`src/rtl/rv_pkg.sv`:
```
// Shared types for the instruction/data memory arbiter: FSM states, the
// requester encoding, and the round-robin pick.
package rv_pkg;

  typedef enum logic [1:0] {
    IDLE,
    BUSY,
    RESP
  } arb_state_t;

  typedef enum logic {
    OWN_I,
    OWN_D
  } owner_t;

  // A lone request always wins; on a tie the side not granted last wins.
  function automatic owner_t rr_pick(input logic ireq, input logic dreq, input owner_t last);
    if (ireq && dreq) return (last == OWN_I) ? OWN_D : OWN_I;
    return dreq ? OWN_D : OWN_I;
  endfunction

endpackage

```
`src/rtl/rv_timeout_cnt.sv`:
```
// Response-wait watchdog: counts enabled cycles since the last clear and flags
// the cycle whose closing edge brings the count to TIMEOUT_CYC.
module rv_timeout_cnt #(
  parameter int TIMEOUT_CYC = 15
) (
  input  logic clk_top,
  input  logic reset_top,
  input  logic clear,
  input  logic enable,
  output logic expired
);

  localparam int            CW   = $clog2(TIMEOUT_CYC + 1);
  localparam logic [CW-1:0] TOP  = CW'(TIMEOUT_CYC);
  localparam logic [CW-1:0] LAST = CW'(TIMEOUT_CYC - 1);

  logic [CW-1:0] count;

  // NOTE: sequential state uses non-blocking assignments so every flop samples
  // pre-edge values regardless of block ordering.
  always_ff @(posedge clk_top or negedge reset_top) begin
    if (!reset_top)                    count <= '0;
    else if (clear)                    count <= '0;
    else if (enable && count != TOP)   count <= count + CW'(1);
  end

  assign expired = enable && (count == LAST);

endmodule

```
`src/rtl/rv_mem_arbiter.sv`:
```
// Round-robin arbiter sharing one single-port memory between instruction fetch
// and data ports, with one outstanding transaction and a response timeout.
module rv_mem_arbiter
  import rv_pkg::*;
#(
  parameter int ADDR_W      = 32,
  parameter int DATA_W      = 32,
  parameter int TIMEOUT_CYC = 15
) (
  input  logic                clk_top,
  input  logic                reset_top,
  input  logic                i_req,
  input  logic [ADDR_W-1:0]   i_addr,
  output logic                i_gnt,
  output logic                i_rvalid,
  output logic                i_err,
  output logic [DATA_W-1:0]   i_rdata,
  input  logic                d_req,
  input  logic                d_we,
  input  logic [ADDR_W-1:0]   d_addr,
  input  logic [DATA_W-1:0]   d_wdata,
  input  logic [DATA_W/8-1:0] d_be,
  output logic                d_gnt,
  output logic                d_rvalid,
  output logic                d_err,
  output logic [DATA_W-1:0]   d_rdata,
  output logic                m_req,
  output logic                m_we,
  output logic [ADDR_W-1:0]   m_addr,
  output logic [DATA_W-1:0]   m_wdata,
  output logic [DATA_W/8-1:0] m_be,
  input  logic                m_rvalid,
  input  logic [DATA_W-1:0]   m_rdata
);

  arb_state_t state;
  owner_t     owner;
  owner_t     last_own;
  owner_t     winner;
  logic       armed;
  logic       grant;
  logic       expired;

  assign winner = rr_pick(i_req, d_req, last_own);
  // armed holds off grants until the first edge after reset release
  assign grant  = armed && (state == IDLE) && (i_req || d_req);

  // NOTE: every output gets a default before the branches so no latch is inferred.
  always_comb begin
    i_gnt   = 1'b0;
    d_gnt   = 1'b0;
    m_req   = grant;
    m_we    = 1'b0;
    m_addr  = '0;
    m_wdata = '0;
    m_be    = '0;
    if (grant) begin
      if (winner == OWN_D) begin
        d_gnt   = 1'b1;
        m_we    = d_we;
        m_addr  = d_addr;
        m_wdata = d_wdata;
        m_be    = d_be;
      end else begin
        i_gnt   = 1'b1;
        m_addr  = i_addr;
        m_be    = '1;
      end
    end
  end

  rv_timeout_cnt #(.TIMEOUT_CYC(TIMEOUT_CYC)) u_timeout (
    .clk_top   (clk_top),
    .reset_top (reset_top),
    .clear     (grant),
    .enable    (state == BUSY),
    .expired   (expired)
  );

  always_ff @(posedge clk_top or negedge reset_top) begin
    if (!reset_top) begin
      state    <= IDLE;
      owner    <= OWN_I;
      last_own <= OWN_I;  // "fetch went last" so data wins the first tie
      armed    <= 1'b0;
      i_rvalid <= 1'b0;
      i_err    <= 1'b0;
      i_rdata  <= '0;
      d_rvalid <= 1'b0;
      d_err    <= 1'b0;
      d_rdata  <= '0;
    end else begin
      armed <= 1'b1;
      case (state)
        IDLE: begin
          if (grant) begin
            owner    <= winner;
            last_own <= winner;
            state    <= BUSY;
          end
        end
        BUSY: begin
          // A real ack beats a timeout firing in the same cycle.
          if (m_rvalid || expired) begin
            state <= RESP;
            if (owner == OWN_D) begin
              d_rvalid <= 1'b1;
              d_err    <= !m_rvalid;
              d_rdata  <= m_rvalid ? m_rdata : '0;
            end else begin
              i_rvalid <= 1'b1;
              i_err    <= !m_rvalid;
              i_rdata  <= m_rvalid ? m_rdata : '0;
            end
          end
        end
        RESP: begin
          state    <= IDLE;
          i_rvalid <= 1'b0;
          i_err    <= 1'b0;
          d_rvalid <= 1'b0;
          d_err    <= 1'b0;
        end
        default: state <= IDLE;
      endcase
    end
  end

endmodule

```
`config.mk`:
```
export PLATFORM = ihp-sg13g2
export DESIGN_NAME = rv_mem_arbiter
export DESIGN_NICKNAME = d
export VERILOG_FILES = /design/src/rtl/rv_pkg.sv /design/src/rtl/rv_timeout_cnt.sv /design/src/rtl/rv_mem_arbiter.sv
export SDC_FILE = /design/constraint.sdc
export NUM_CORES = 1
export LEC_CHECK = 0
export BUFFER_PORTS_ARGS = -buffer_cell sg13g2_buf_2
export CORE_MARGIN = 20
export CORE_UTILIZATION = 40
export DETAILED_ROUTE_END_ITERATION = 12
export GPL_ROUTABILITY_DRIVEN = 0
export PLACE_DENSITY_LB_ADDON = 0.12
export SLEW_MARGIN = 20
export SYNTH_ARGS = -nofsm -noshare
export SYNTH_HDL_FRONTEND = slang
export SYNTH_SLANG_ARGS = --single-unit
```
`constraint.sdc`:
```
create_clock -name clk_top -period 1.8 [get_ports clk_top]
set_input_delay 0.09 -clock clk_top [delete_from_list [all_inputs] [get_ports clk_top]]
set_output_delay 0.09 -clock clk_top [all_outputs]
set_load 0.01 [all_outputs]
```
`ihp-sg13g2_excerpts/config.mk`:
```
# From ihp-sg13g2/config.mk (excerpt)
# A value set with ?= is a default, which the design's own settings replace.
export DONT_USE_CELLS += \
sg13g2_lgcp_1 \
sg13g2_sighold \
sg13g2_slgcp_1 \
sg13g2_dfrbp_2
export IO_PLACER_V ?= Metal2
export IO_PLACER_H ?= Metal3
export MIN_ROUTING_LAYER    ?= Metal2
export MAX_ROUTING_LAYER    ?= Metal5
```
`ihp-sg13g2_excerpts/tech.lef`:
```
# From ihp-sg13g2/lef/sg13g2_tech.lef (excerpt)
LAYER Metal1
  TYPE ROUTING ;
  DIRECTION HORIZONTAL ;
  PITCH 0.42 ;
  WIDTH 0.16 ;
END Metal1
LAYER Metal2
  TYPE ROUTING ;
  DIRECTION VERTICAL ;
  PITCH 0.48 ;
  WIDTH 0.20 ;
END Metal2
LAYER Metal3
  TYPE ROUTING ;
  DIRECTION HORIZONTAL ;
  PITCH 0.42 ;
  WIDTH 0.20 ;
END Metal3
LAYER Metal4
  TYPE ROUTING ;
  DIRECTION VERTICAL ;
  PITCH 0.48 ;
  WIDTH 0.20 ;
END Metal4
LAYER Metal5
  TYPE ROUTING ;
  DIRECTION HORIZONTAL ;
  PITCH 0.42 ;
  WIDTH 0.20 ;
END Metal5
# From ihp-sg13g2/lef/sg13g2_stdcell.lef (excerpt)
SITE CoreSite
  CLASS CORE ;
  SIZE 0.48 BY 3.78 ;
END CoreSite
```
`ihp-sg13g2_excerpts/setRC.tcl`:
```
# From ihp-sg13g2/setRC.tcl (excerpt)
# kohm/um and pF/um, for estimates until the routed wires are extracted.
set_layer_rc -layer Metal2 -resistance 2.53519E-03 -capacitance 1.69121E-04
set_layer_rc -layer Metal3 -resistance 1.54329E-03 -capacitance 1.82832E-04
set_layer_rc -layer Metal4 -resistance 6.31424E-04 -capacitance 1.66454E-04
set_layer_rc -layer Metal5 -resistance 6.84051E-04 -capacitance 8.57431E-05
set_wire_rc -signal -resistance 2.07259E-03 -capacitance 1.73072E-04
set_wire_rc -clock -resistance 2.48603E-03 -capacitance 1.44812E-04
```
`ihp-sg13g2_excerpts/cells.lib`:
```
/* Excerpt of the cell library that the flow read, with its values unchanged. Cells: for some kinds
   of gate, the type with the most instances after synthesis of run 1. Some cells of the worst setup
   path after synthesis of run 1 are included. Some of that path's arcs have their delay table, with
   only the index points near the path's slews and loads. The other tables are samples, cut to their
   first index points. Everything else is left out. */
/* ihp-sg13g2/lib/sg13g2_stdcell_typ_1p20V_25C.lib */
library (sg13g2_stdcell_typ_1p20V_25C) {
  delay_model : table_lookup;
  capacitive_load_unit (1,pf);
  leakage_power_unit : "1pW";
  time_unit : "1ns";
  voltage_unit : "1V";
  input_threshold_pct_fall : 50;
  input_threshold_pct_rise : 50;
  nom_temperature : 25;
  nom_voltage : 1.2;
  output_threshold_pct_fall : 50;
  output_threshold_pct_rise : 50;
  slew_lower_threshold_pct_fall : 20;
  slew_lower_threshold_pct_rise : 20;
  slew_upper_threshold_pct_fall : 80;
  slew_upper_threshold_pct_rise : 80;
  operating_conditions (sg13g2_stdcell_typ_1p20V_25C) {
    process : 1;
    temperature : 25;
    voltage : 1.2;
  }
  power_lut_template (POWER_7x7ds1) {
    variable_1 : input_transition_time;
    variable_2 : total_output_net_capacitance;
  }
  lu_table_template (TIMING_DELAY_7x7ds1) {
    variable_1 : input_net_transition;
    variable_2 : total_output_net_capacitance;
  }
  power_lut_template (passive_POWER_7x1ds1) {
    variable_1 : input_transition_time;
  }
  cell (sg13g2_a21oi_2) {
    area : 14.5152;
    pin (Y) {
      direction : "output";
      function : "!((A1*A2)+B1)";
      max_capacitance : 0.6;
      timing () {
        related_pin : "A2";
        timing_sense : negative_unate;
        timing_type : combinational;
        cell_rise (TIMING_DELAY_7x7ds1) {
          index_1 ("0.0186, 0.0966");
          index_2 ("0.001, 0.0468");
          values ( \
            "0.0509954, 0.185723", \
            "0.0785486, 0.218856" \
          );
        }
      }
    }
    pin (A1) {
      direction : "input";
      capacitance : 0.00581304;
    }
    pin (A2) {
      direction : "input";
      capacitance : 0.00608028;
    }
    pin (B1) {
      direction : "input";
      capacitance : 0.00564011;
    }
  }
  cell (sg13g2_buf_8) {
    area : 23.5872;
    pin (X) {
      direction : "output";
      function : "A";
      max_capacitance : 2.4;
      timing () {
        related_pin : "A";
        timing_sense : positive_unate;
        timing_type : combinational;
        cell_rise (TIMING_DELAY_7x7ds1) {
          index_1 ("0.0186, 0.0966, 0.174");
          index_2 ("0.001, 0.1872, 0.312");
          values ( \
            "0.0558704, 0.128711, 0.172578", \
            "0.0936785, 0.167695, 0.211413", \
            "0.118276, 0.194256, 0.23788" \
          );
        }
      }
    }
    pin (A) {
      direction : "input";
      capacitance : 0.00856578;
    }
  }
  cell (sg13g2_dfrbpq_1) {
    area : 48.9888;
    cell_leakage_power : 510.516;
    pin (Q) {
      direction : "output";
      function : "IQ";
      max_capacitance : 0.3;
      timing () {
        related_pin : "CLK";
        timing_sense : non_unate;
        timing_type : rising_edge;
        cell_rise (TIMING_DELAY_7x7ds1) {
          index_1 ("0.0186, 0.0966, 0.174");
          index_2 ("0.001, 0.0234, 0.039");
          values ( \
            "0.156312, 0.221556, 0.264872", \
            "0.193883, 0.259702, 0.303134", \
            "0.219552, 0.28525, 0.328671" \
          );
        }
      }
    }
    pin (CLK) {
      direction : "input";
      capacitance : 0.00276968;
      internal_power () {
        rise_power (passive_POWER_7x1ds1) {
          index_1 ("0.0186, 0.0966, 0.174");
          values ( \
            "0.0110468, 0.0106605, 0.0106869" \
          );
        }
      }
    }
    pin (D) {
      direction : "input";
      capacitance : 0.00141962;
    }
    pin (RESET_B) {
      direction : "input";
      capacitance : 0.00508666;
    }
    ff (IQ,IQN) {
      clear : "RESET_B'";
      clocked_on : "CLK";
      next_state : "D";
    }
  }
  cell (sg13g2_inv_1) {
    area : 5.4432;
    cell_leakage_power : 63.0032;
    pin (Y) {
      direction : "output";
      function : "!(A)";
      max_capacitance : 0.3;
    }
    pin (A) {
      direction : "input";
      capacitance : 0.00286745;
    }
  }
  cell (sg13g2_nand2b_2) {
    area : 14.5152;
    pin (Y) {
      direction : "output";
      function : "!(!A_N*B)";
      max_capacitance : 0.6;
      timing () {
        related_pin : "B";
        timing_sense : negative_unate;
        timing_type : combinational;
        cell_fall (TIMING_DELAY_7x7ds1) {
          index_1 ("0.0186, 0.0966, 0.174");
          index_2 ("0.001, 0.0468");
          values ( \
            "0.0274965, 0.129096", \
            "0.0485484, 0.170376", \
            "0.0602434, 0.206255" \
          );
        }
      }
    }
    pin (A_N) {
      direction : "input";
      capacitance : 0.00219968;
    }
    pin (B) {
      direction : "input";
      capacitance : 0.00561566;
    }
  }
  cell (sg13g2_o21ai_1) {
    area : 9.072;
    cell_leakage_power : 126.64;
    pin (Y) {
      direction : "output";
      function : "!((A1+A2)*B1)";
      max_capacitance : 0.3;
      internal_power () {
        related_pin : "B1";
        rise_power (POWER_7x7ds1) {
          index_1 ("0.0186, 0.0966");
          index_2 ("0.001, 0.0234, 0.039");
          values ( \
            "0.00172614, 0.00224959, 0.00224182", \
            "0.00156982, 0.00200902, 0.00204874" \
          );
        }
      }
    }
    pin (A1) {
      direction : "input";
      capacitance : 0.00337155;
    }
    pin (A2) {
      direction : "input";
      capacitance : 0.0033406;
    }
    pin (B1) {
      direction : "input";
      capacitance : 0.00320963;
    }
  }
}
```
# Use of the excerpt's cells after synthesis of run 1
[synth_cell_usage]
columns = ["lib_cell", "count", "area_um2"]
rows = [
  ["inv_1", 101, 549.8],
  ["dfrbpq_1", 76, 3723.1],
  ["o21ai_1", 71, 644.1],
  ["buf_8", 7, 165.1],
  ["a21oi_2", 2, 29.0],
  ["nand2b_2", 1, 14.5],
  ["types not in the excerpt (21)", 192, 1751.4],
  ["all cells", 450, 6877.1],
]

# Worst setup path after synthesis of run 1, arc by arc
# Ideal clock, no wire load.
[synth_path_start]
kind = "register to register"
launch_clk_at_ns = 0.0000
[synth_arcs]
columns = ["lib_cell", "pins", "edge_in_out", "input_slew_ns", "load_cap_pF", "cell_delay_ns"]
rows = [
  ["dfrbpq_1", "CLK -> Q", "rise -> rise", 0.0000, 0.0173, 0.1948],
  ["buf_16", "A -> X", "rise -> rise", 0.0798, 0.0331, 0.0920],
  ["nand2b_2", "B -> Y", "rise -> fall", 0.0250, 0.0251, 0.0836],
  ["or3_2", "B -> X", "fall -> fall", 0.0877, 0.0150, 0.2155],
  ["a21oi_2", "A2 -> Y", "fall -> rise", 0.0600, 0.0354, 0.1692],
  ["buf_8", "A -> X", "rise -> rise", 0.1725, 0.0353, 0.1318],
  ["o21ai_1", "A2 -> Y", "rise -> fall", 0.0378, 0.0014, 0.0469],
]
[synth_path_end]
arrival_time_ns = 0.9338
required_time_ns = 1.6786
setup_slack_ns = 0.7448

==> impl_metrics.toml, run 1 <==
[route]
wl_metal4_um = 702
wl_metal2_um = 13630
remaining_drc_errors = 0
totalWireLength_um = 23560
drt-initial-drc-count = 247
final_antenna_net_count = 0
routedWlPerCell_um = 29.12
via_count = 4333
vias_per_cell = 5.356
wl_metal3_um = 9223
drtPass1Iterations = 4

[setup_path]
critical_path_peak_fanout = 8
start_kind = "register"
cp.required_ns = 1.71
path_cells = "nor2_2 > and4_2 > buf_2 > buf_1 > buf_1 > and2_1 > buf_2"
worst_r2r_path_depth = 6
rr_endpoint = "i_rdata[22]$_DFFE_PN0P_"
cp_num_buf_inv = 4
critPathSlowestCell = "and4_2"
critPathKind = "register to output port"
reg2reg_slack_ns = 0.44
end_kind = "output port"
r2r_start = "state[1]$_DFFE_PN0P_"
cp_top_family = "simple AND/OR/NAND/NOR gates"
arrival_ns = 1.57
slowest_delay_ns = 0.25

[global_routing]
grt_util_metal4_pct = 0.2041
antenna_found_initial = 0
grt_max_degree = 17
grt_pass1_vias = 4381
grt_usage_pct = 10.76
grt_pass1_wl_um = 33870
overflow = 0
metal2_usage_pct = 29.69
grt_use_metal3_pct = 14.94
busiest_layer = "Metal2"

[finish]
num-fill-cells = 862
diodes = 0
finalNetCount = 945
seqCellArea_um2 = 3723
drive_above_1_share_pct = 38.07
design_area_um2 = 10390
stdcell_count = 809
multi_input_comb_area_um2 = 2234
syn_to_final_growth_pct = 51.04

[yosys]
ys_warn_count = 1
synth_cells = 450
ys_ff_latch = 76
synth_area_per_cell_um2 = 15.29
yosysSeqAreaShare_pct = 54.14
yosys_most_used_dff = "dfrbpq_1"
syn_nets = 588
synth_cell_type_count = 27
syn_area_um2 = 6878

[clock_tree]
clk_latency_ns = 0.33
cts_setup_buffers = 0
clkSinkCount = 76
cts_buffer_depth = 2
clk_transition_reported_paths_ns = 0.03
root_buffer = "buf_4"
htreeDepth = 4
cts_tree = "done"
cts_buffers = 17

[timing]
worstMarginPinSlew_ns = 0.2475
tns_ns = 0
period_share_pct = 92.42
worst_slack_ns = 0.1364
finalMaxSlewViolations = 0
fin_skew_ns = 0.006531
slew_headroom_pct = 90.13
fmax_mhz = 601.1
rsz0062_at_grt = "no"
fin_crit_ns = 1.664
setup_viol = 0
fanout_violations = 1
hold_viol = 0

[flow_run]
maxCapViolCount = 0

[power]
power.density_nw_per_um2 = 624.6
seq_power_share_pct = 55.1
peakVddDrop_mv = 9.662
p_clk_share_pct = 17.2
leakage_nw = 445.2
p_switching_mw = 1.635
pwr-share-comb_pct = 27.8
p_sw_share_pct = 25.20
finalPower_mw = 6.489
p_int_mw = 4.853

[floorplanning]
io_pins = 278
dieArea_um2 = 29290
fp.dieH_um = 171.1
initial_core_util_pct = 42.23
rows = 33
die_w_um = 171.1
tapCellCount = 0
core_area_um2 = 16290

[placed_design]
place_area_um2 = 9431
placedCellCount = 755
dp_hpwl_um = 19770
port_buffers = 277
dpl_worst_slack_ns = 0.4321

[status]
violations = "max-fanout violations"
status = "complete, but fails checks"

[hold_path]
hp-class = "input pin to asynchronous set/reset pin"
[cell families after synthesis]
group	Yosys count	synth area share, %
flops	76	54.14
buf+inv	128	13.32
other cells	1	0.1055
simple gates	129	15.86
compound gates	116	16.58
[metrics by stage]
stage	util (%)	hold slack (ns)
final	63.79	0.1378
after global placement	57.91	0.2569
after detailed placement	57.91	0.2618
after CTS	63.76	0.1294
after global routing	63.79	0.1393
after floorplan	-	0.1713
[flip-flops by register name (all words and copies together), names as in the netlist]
name             cells
d_rvalid             1
i_err                1
i_rvalid             1
state                2
last_own             1
d_rdata             32
d_err                1
u_timeout.count      4
armed                1
i_rdata             32
[layer usage]
| metal | up-vias | share of wire (%) |
|---|---|---|
| Metal4 | 0 | 3.0 |
| Metal3 | 121 | 39 |
| Metal5 | - | 0 |
| Metal1 | 2194 | - |
| Metal2 | 2018 | 58 |
[how the worst max path moves through the flow]
stage | endpoint | startpoint | slack (ns) | depth (start not counted)
2_1_floorplan | d_rdata[0]$_DFFE_PN0P_ | state[0]$_DFFE_PN0P_ | 0.74 | 6
3_3_place_gp | m_wdata[22] | state[0]$_DFFE_PN0P_ | 0.50 | 7
3_5_place_dp | m_wdata[6] | state[0]$_DFFE_PN0P_ | 0.43 | 7
4_1_cts | m_wdata[6] | state[0]$_DFFE_PN0P_ | 0.07 | 7
5_1_grt | m_wdata[6] | state[0]$_DFFE_PN0P_ | 0.004 | 7
6_report | m_wdata[16] | state[0]$_DFFE_PN0P_ | 0.14 | 7
[cells in the mapped netlist (4+ instances only)]
cell type  instances  area share, %
a22oi_1           35            5.5
o21ai_1           71            9.4
a21o_1             4           0.74
dfrbpq_1          76             54
nand2_1           68            7.2
buf_8              7            2.4
nand2b_1           6           0.79
buf_1              9           0.95
buf_2             10            1.3
inv_1            101            8.0
a21oi_1            4           0.53
and2_1            34            4.5
[cell type report]
| class | count | area share, % |
|---|---|---|
| Clock buffer | 17 | 3.772 |
| Timing Repair Buffer | 365 | 33.32 |
| Sequential cell | 76 | 35.84 |
| Inverter | 101 | 5.292 |
| Multi-Input combinational cell | 245 | 21.50 |
| Clock inverter | 4 | 0.2096 |
| Tie cell | 1 | 0.06986 |
[power by group through the flow]
stage | logic, mW | registers [mW] | clock network, mW
after CTS | 1.83 | 3.57 | 1.14
after global routing | 2.00 | 3.63 | 1.21
after global placement | 1.75 | 3.57 | 0
final | 1.80 | 3.57 | 1.11
after detailed placement | 1.77 | 3.59 | 0
after floorplan | 0.700 | 3.68 | 0
[layout by cell type, fill, tap and decap left out]
master and n:
buf_2 283, inv_1 105, dfrbpq_1 76, o21ai_1 71
nand2_1 68, buf_1 49, a22oi_1 35, and2_1 34
dlygate4sd3_1 33, buf_8 16, nand2b_1 6, a21o_1 4
a21oi_1 4, nor3_1 3, nor2_1 3, or2_1 2
and4_1 2, nand3_1 2, a21oi_2 2, nor3_2 2
nor2_2 1, and3_1 1, and4_2 1, nand2b_2 1
or3_2 1, nor2b_1 1, nand4_1 1, tiehi 1
buf_4 1
[what timing repair did]
item,CTS,global route
hold buffers,33,0
endpoints found under the hold margin,66,0
gates resized for setup,0,3
endpoints found under the setup margin,0,17
No activity file was read; power rests on OpenSTA's default activity.
==> run 2: changes to the inputs <==
==> constraint.sdc (replaced) <==
create_clock -name clk_top -period 1.8 [get_ports clk_top]
set_input_delay 0 -clock clk_top [delete_from_list [all_inputs] [get_ports clk_top]]
set_output_delay 0 -clock clk_top [all_outputs]
set_load 0.01 [all_outputs]
==> run 2 against run 1 <==
Against the previous run: the run still ends with max-fanout violations unresolved; setup slack worse by 0.0022 ns; non-clock buffer count up 1; sequential cell count unchanged; sequential power about the same.
==> impl_metrics.toml, run 2 (synthesis results as in run 1) <==
[status]
status = "complete, but fails checks"
violations = "max-fanout violations"

[flow_run]
maxCapViolCount = 0

[clock_tree]
htreeDepth = 4
clk_latency_ns = 0.33
clkSinkCount = 76
cts_tree = "done"
cts_buffer_depth = 2
clk_transition_reported_paths_ns = 0.03
cts_buffers = 17
root_buffer = "buf_4"

[power]
p_switching_mw = 1.646
p_int_mw = 4.854
p_clk_share_pct = 17.1
finalPower_mw = 6.500
peakVddDrop_mv = 11.16
seq_power_share_pct = 55.1
leakage_nw = 439.9
pwr-share-comb_pct = 27.8
power.density_nw_per_um2 = 624.3
p_sw_share_pct = 25.32

[route]
drt-initial-drc-count = 241
via_count = 4413
wl_metal3_um = 9276
routedWlPerCell_um = 29.39
final_antenna_net_count = 0
vias_per_cell = 5.448
wl_metal4_um = 679
totalWireLength_um = 23810
drtPass1Iterations = 4
remaining_drc_errors = 0
wl_metal2_um = 13720

[timing]
fanout_violations = 1
slew_headroom_pct = 90.83
finalMaxSlewViolations = 0
tns_ns = 0
period_share_pct = 92.54
worstMarginPinSlew_ns = 0.2299
hold_viol = 0
fin_skew_ns = 0.007894
setup_viol = 0
fin_crit_ns = 1.666
fmax_mhz = 600.3
rsz0062_at_grt = "no"
worst_slack_ns = 0.1342

[floorplanning]
core_area_um2 = 16290
tapCellCount = 0
fp.dieH_um = 171.1
dieArea_um2 = 29290
io_pins = 278
die_w_um = 171.1
initial_core_util_pct = 42.23
rows = 33

[setup_path]
cp_top_family = "buffers and inverters"
slowest_delay_ns = 0.27
critPathSlowestCell = "and4_2"
start_kind = "register"
cp_num_buf_inv = 5
end_kind = "output port"
cp.required_ns = 1.80
critical_path_peak_fanout = 8
critPathKind = "register to output port"
path_cells = "buf_1 > nor2_2 > and4_2 > buf_1 > buf_1 > a22oi_1 > inv_1 > buf_2"
arrival_ns = 1.67
cp_common_cell = "buf_1"

[finish]
finalNetCount = 946
syn_to_final_growth_pct = 51.38
final_cell_mix = "buf_2, inv_1, dfrbpq_1, o21ai_1, nand2_1"
top_regs = "d_rdata: 32 flops, i_rdata: 32 flops, u_timeout.count: 4 flops"
drive_above_1_share_pct = 37.90
multi_input_comb_area_um2 = 2235
seqCellArea_um2 = 3723
num-fill-cells = 875
final_common_cell = "buf_2"
diodes = 0

[placed_design]
dpl_worst_slack_ns = 0.4640
dp_hpwl_um = 19990
port_buffers = 277

[global_routing]
grt_usage_pct = 10.71
antenna_found_initial = 0
overflow = 0
grt_pass1_wl_um = 33860
grt_pass1_vias = 4444
grt_max_degree = 17

[hold_path]
hp-class = "input pin to register"
[run 2: cell count changes in the layout (fill, tap and decap cells not counted), sizes merged]
cell and change:
buf -1, dlygate4sd3 +2
[run 2: per-stage QoR]
stage / util (%) / instances / cell area [um^2] / hold WS, ns
finish: 63.94 / 810 / 10410 / 0.06516
global route: 63.94 / 810 / 10410 / 0.05439
CTS: 63.80 / 809 / 10390 / 0.01311
detailed placement: 57.85 / 754 / 9422 / 0.1709
global placement: 57.85 / 754 / 9422 / 0.1665
floorplan: - / 450 / 6878 / 0.07071
[run 2: cell type report]
cell class                      count  share of cell area (%)
Sequential cell                    76                   35.76
Timing Repair Buffer              366                   33.46
Multi-Input combinational cell    245                   21.47
Inverter                          101                   5.280
Clock buffer                       17                   3.764
Clock inverter                      4                  0.2091
Tie cell                            1                 0.06970
[run 2: worst paths after layout]
check                                     endpoint  depth (start not counted)  slack [ns]               startpoint
hold reg to reg            d_rdata[12]$_DFFE_PN0P_                          2        0.30  d_rdata[12]$_DFFE_PN0P_
setup reg to reg           i_rdata[21]$_DFFE_PN0P_                          6        0.45     state[1]$_DFFE_PN0P_
min in group asynchronous   d_rdata[5]$_DFFE_PN0P_                          2        0.26                reset_top
max in group asynchronous  d_rdata[21]$_DFFE_PN0P_                          5        0.90                reset_top
hold / removal                last_own$_DFFE_PN0P_                          4        0.07                    d_req
setup / recovery                        m_addr[24]                          8        0.13     state[0]$_DFFE_PN0P_
[run 2: power groups by stage]
stage | clock network [mW] | registers, mW | logic (mW)
after CTS | 1.13 | 3.58 | 1.83
after floorplan | 0 | 3.68 | 0.700
after global routing | 1.20 | 3.63 | 1.99
after detailed placement | 0 | 3.59 | 1.78
after global placement | 0 | 3.58 | 1.74
final | 1.11 | 3.58 | 1.81
[run 2: worst reg2reg max path: cells and delay by family (launching register included)]
kind            cells  stage delay, ns
compound gates      2            0.25
flops               1            0.22
simple gates        2            0.43
buf+inv             2            0.33
[run 2: what timing repair did]
action	4_1_cts	5_1_grt
gates resized for setup	0	3
hold buffers	34	1
setup buffers	0	0
endpoints found under the setup margin	0	14
hold endpoints to repair	71	1
[run 2: metal layers]
metal | up-vias | global-route usage (%) | share of wire (%)
Metal4 | 8 | 0.2983 | 2.9
Metal5 | - | 0.2932 | 0.57
Metal2 | 2094 | 29.09 | 58
Metal3 | 122 | 14.85 | 39
Metal1 | 2189 | - | -
==> run 3: changes to the inputs <==
--- a/config.mk
+++ b/config.mk
@@ -11,6 +11,7 @@
 export DETAILED_ROUTE_END_ITERATION = 12
 export GPL_ROUTABILITY_DRIVEN = 0
 export PLACE_DENSITY_LB_ADDON = 0.12
+export REMOVE_ABC_BUFFERS = 1
 export SLEW_MARGIN = 20
 export SYNTH_ARGS = -nofsm -noshare
 export SYNTH_HDL_FRONTEND = slang
==> run 3 against run 2 <==
Against the previous run: the flow still finishes with violations (max-fanout violations); clock power hardly changed; count of clock-buffer cells in the layout is the same; sequential power is essentially flat; first-iteration DRC count is 15% lower; largest cell class unchanged.
==> impl_metrics.toml, run 3 (synthesis results as in run 1) <==
[hold_path]
holdCritStartpoint = "d_wdata[24]"
hp-class = "input pin to output port"

[route]
via_count = 4213
remaining_drc_errors = 0
totalWireLength_um = 23010
drtPass1Iterations = 4
routedWlPerCell_um = 28.51
vias_per_cell = 5.221
final_antenna_net_count = 0
drt-initial-drc-count = 204

[finish]
final_common_cell = "buf_2"
multi_input_comb_area_um2 = 2234
num-fill-cells = 838
design_area_um2 = 10390
fin_util_pct = 63.77
final_cell_mix = "buf_2, inv_1, dfrbpq_1, o21ai_1, nand2_1"
top_regs = "d_rdata: 32 flops, i_rdata: 32 flops, u_timeout.count: 4 flops"
finalNetCount = 943
drive_above_1_share_pct = 38.29
syn_to_final_growth_pct = 50.99
seqCellArea_um2 = 3723
diodes = 0
stdcell_count = 807

[floorplanning]
tapCellCount = 0
initial_core_util_pct = 42.23
core_area_um2 = 16290
die_w_um = 171.1
rows = 33
dieArea_um2 = 29290
fp.dieH_um = 171.1
io_pins = 278

[placed_design]
port_buffers = 277
placedCellCount = 752
place_area_um2 = 9413
dp_hpwl_um = 19290

[power]
leakage_nw = 447.0
power.density_nw_per_um2 = 627.1
finalPower_mw = 6.513
peakVddDrop_mv = 23.26

[timing]
period_share_pct = 91.92
worstMarginPinSlew_ns = 0.3027
finalMaxSlewViolations = 0
fin_crit_ns = 1.655
rsz0062_at_grt = "no"
slew_headroom_pct = 87.93
fanout_violations = 1
fin_skew_ns = 0.003554
hold_viol = 0
fmax_mhz = 604.4
setup_viol = 0
tns_ns = 0

[clock_tree]
cts_buffer_depth = 2
cts_buffers = 17
clk_latency_ns = 0.33
cts_setup_buffers = 0
cts_tree = "done"
clkSinkCount = 76
clk_transition_reported_paths_ns = 0.03
htreeDepth = 4
root_buffer = "buf_4"

[status]
status = "complete, but fails checks"
violations = "max-fanout violations"

[setup_path]
critPathKind = "register to output port"
end_kind = "output port"
critPathLaunch = "state[0]$_DFFE_PN0P_"
critical_path_peak_fanout = 8
start_kind = "register"
arrival_ns = 1.65
r2r_start = "state[1]$_DFFE_PN0P_"
cp.required_ns = 1.80

[global_routing]
grt_max_degree = 17
antenna_found_initial = 0
grt_pass1_vias = 4366
grt_usage_pct = 10.24
grt_pass1_wl_um = 32720
overflow = 0

[flow_run]
maxCapViolCount = 0
-- run 3: cell count changes in the layout (fill, tap and decap cells not counted), sizes merged --
cell and delta:
dlygate4sd3 -1, buf -2
-- run 3: worst max-delay path, cell delays in order (launching register included) --
cell and delay [ns]:
dfrbpq_1 0.22, buf_1 0.14, nor2_2 0.12, and4_2 0.27, buf_1 0.17, buf_1 0.18
a22oi_1 0.10, inv_1 0.05, buf_2 0.09
-- run 3: worst paths after layout --
| path | depth (start not counted) | slack, ns | end |
|---|---|---|---|
| max reg2reg | 6 | 0.43 | i_rdata[27]$_DFFE_PN0P_ |
| min in group asynchronous | 2 | 0.29 | d_rdata[29]$_DFFE_PN0P_ |
| max | 8 | 0.15 | m_addr[21] |
| max in group asynchronous | 4 | 0.95 | i_rdata[12]$_DFFE_PN0P_ |
| min | 3 | 0.20 | m_wdata[24] |
| min reg2reg | 2 | 0.29 | d_rdata[1]$_DFFE_PN0P_ |
-- run 3: cell type report --
class	count	share of cell area, %
tie	1	0.06988
sequential	76	35.85
inverter	101	5.294
clock inverter	4	0.2096
clock buffer	17	3.774
timing repair buffer	363	33.30
multi-input combinational	245	21.51
-- run 3: timing repair --
action | CTS | global route
gates resized for setup | 0 | 2
hold buffers | 34 | 0
hold endpoints to repair | 70 | 0
setup endpoints to repair | 0 | 12
-- run 3: stage by stage --
stage	setup slack [ns]	hold slack [ns]
5_1_grt	0.02105	0.1981
4_1_cts	0.1112	0.1986
3_3_place_gp	0.4907	0.1679
3_5_place_dp	0.4144	0.1706
6_report	0.1455	0.1982
2_1_floorplan	0.4624	0.07071
-- run 3: where the power goes --
group          internal, mW  switching, mW  total [mW]
Clock                 0.675          0.450        1.13
Sequential             3.31          0.270        3.58
Combinational         0.868          0.939        1.81
-- run 3: metal layers --
layer / up-vias / global-route usage, % / wire (um) / part of all wire [%]
Metal3: 92 / 16.79 / 10490 / 46
Metal2: 1940 / 24.78 / 11890 / 52
Metal1: 2181 / - / - / -
Metal4: 0 / 0.3297 / 636 / 2.8
Metal5: - / 0 / 0 / 0
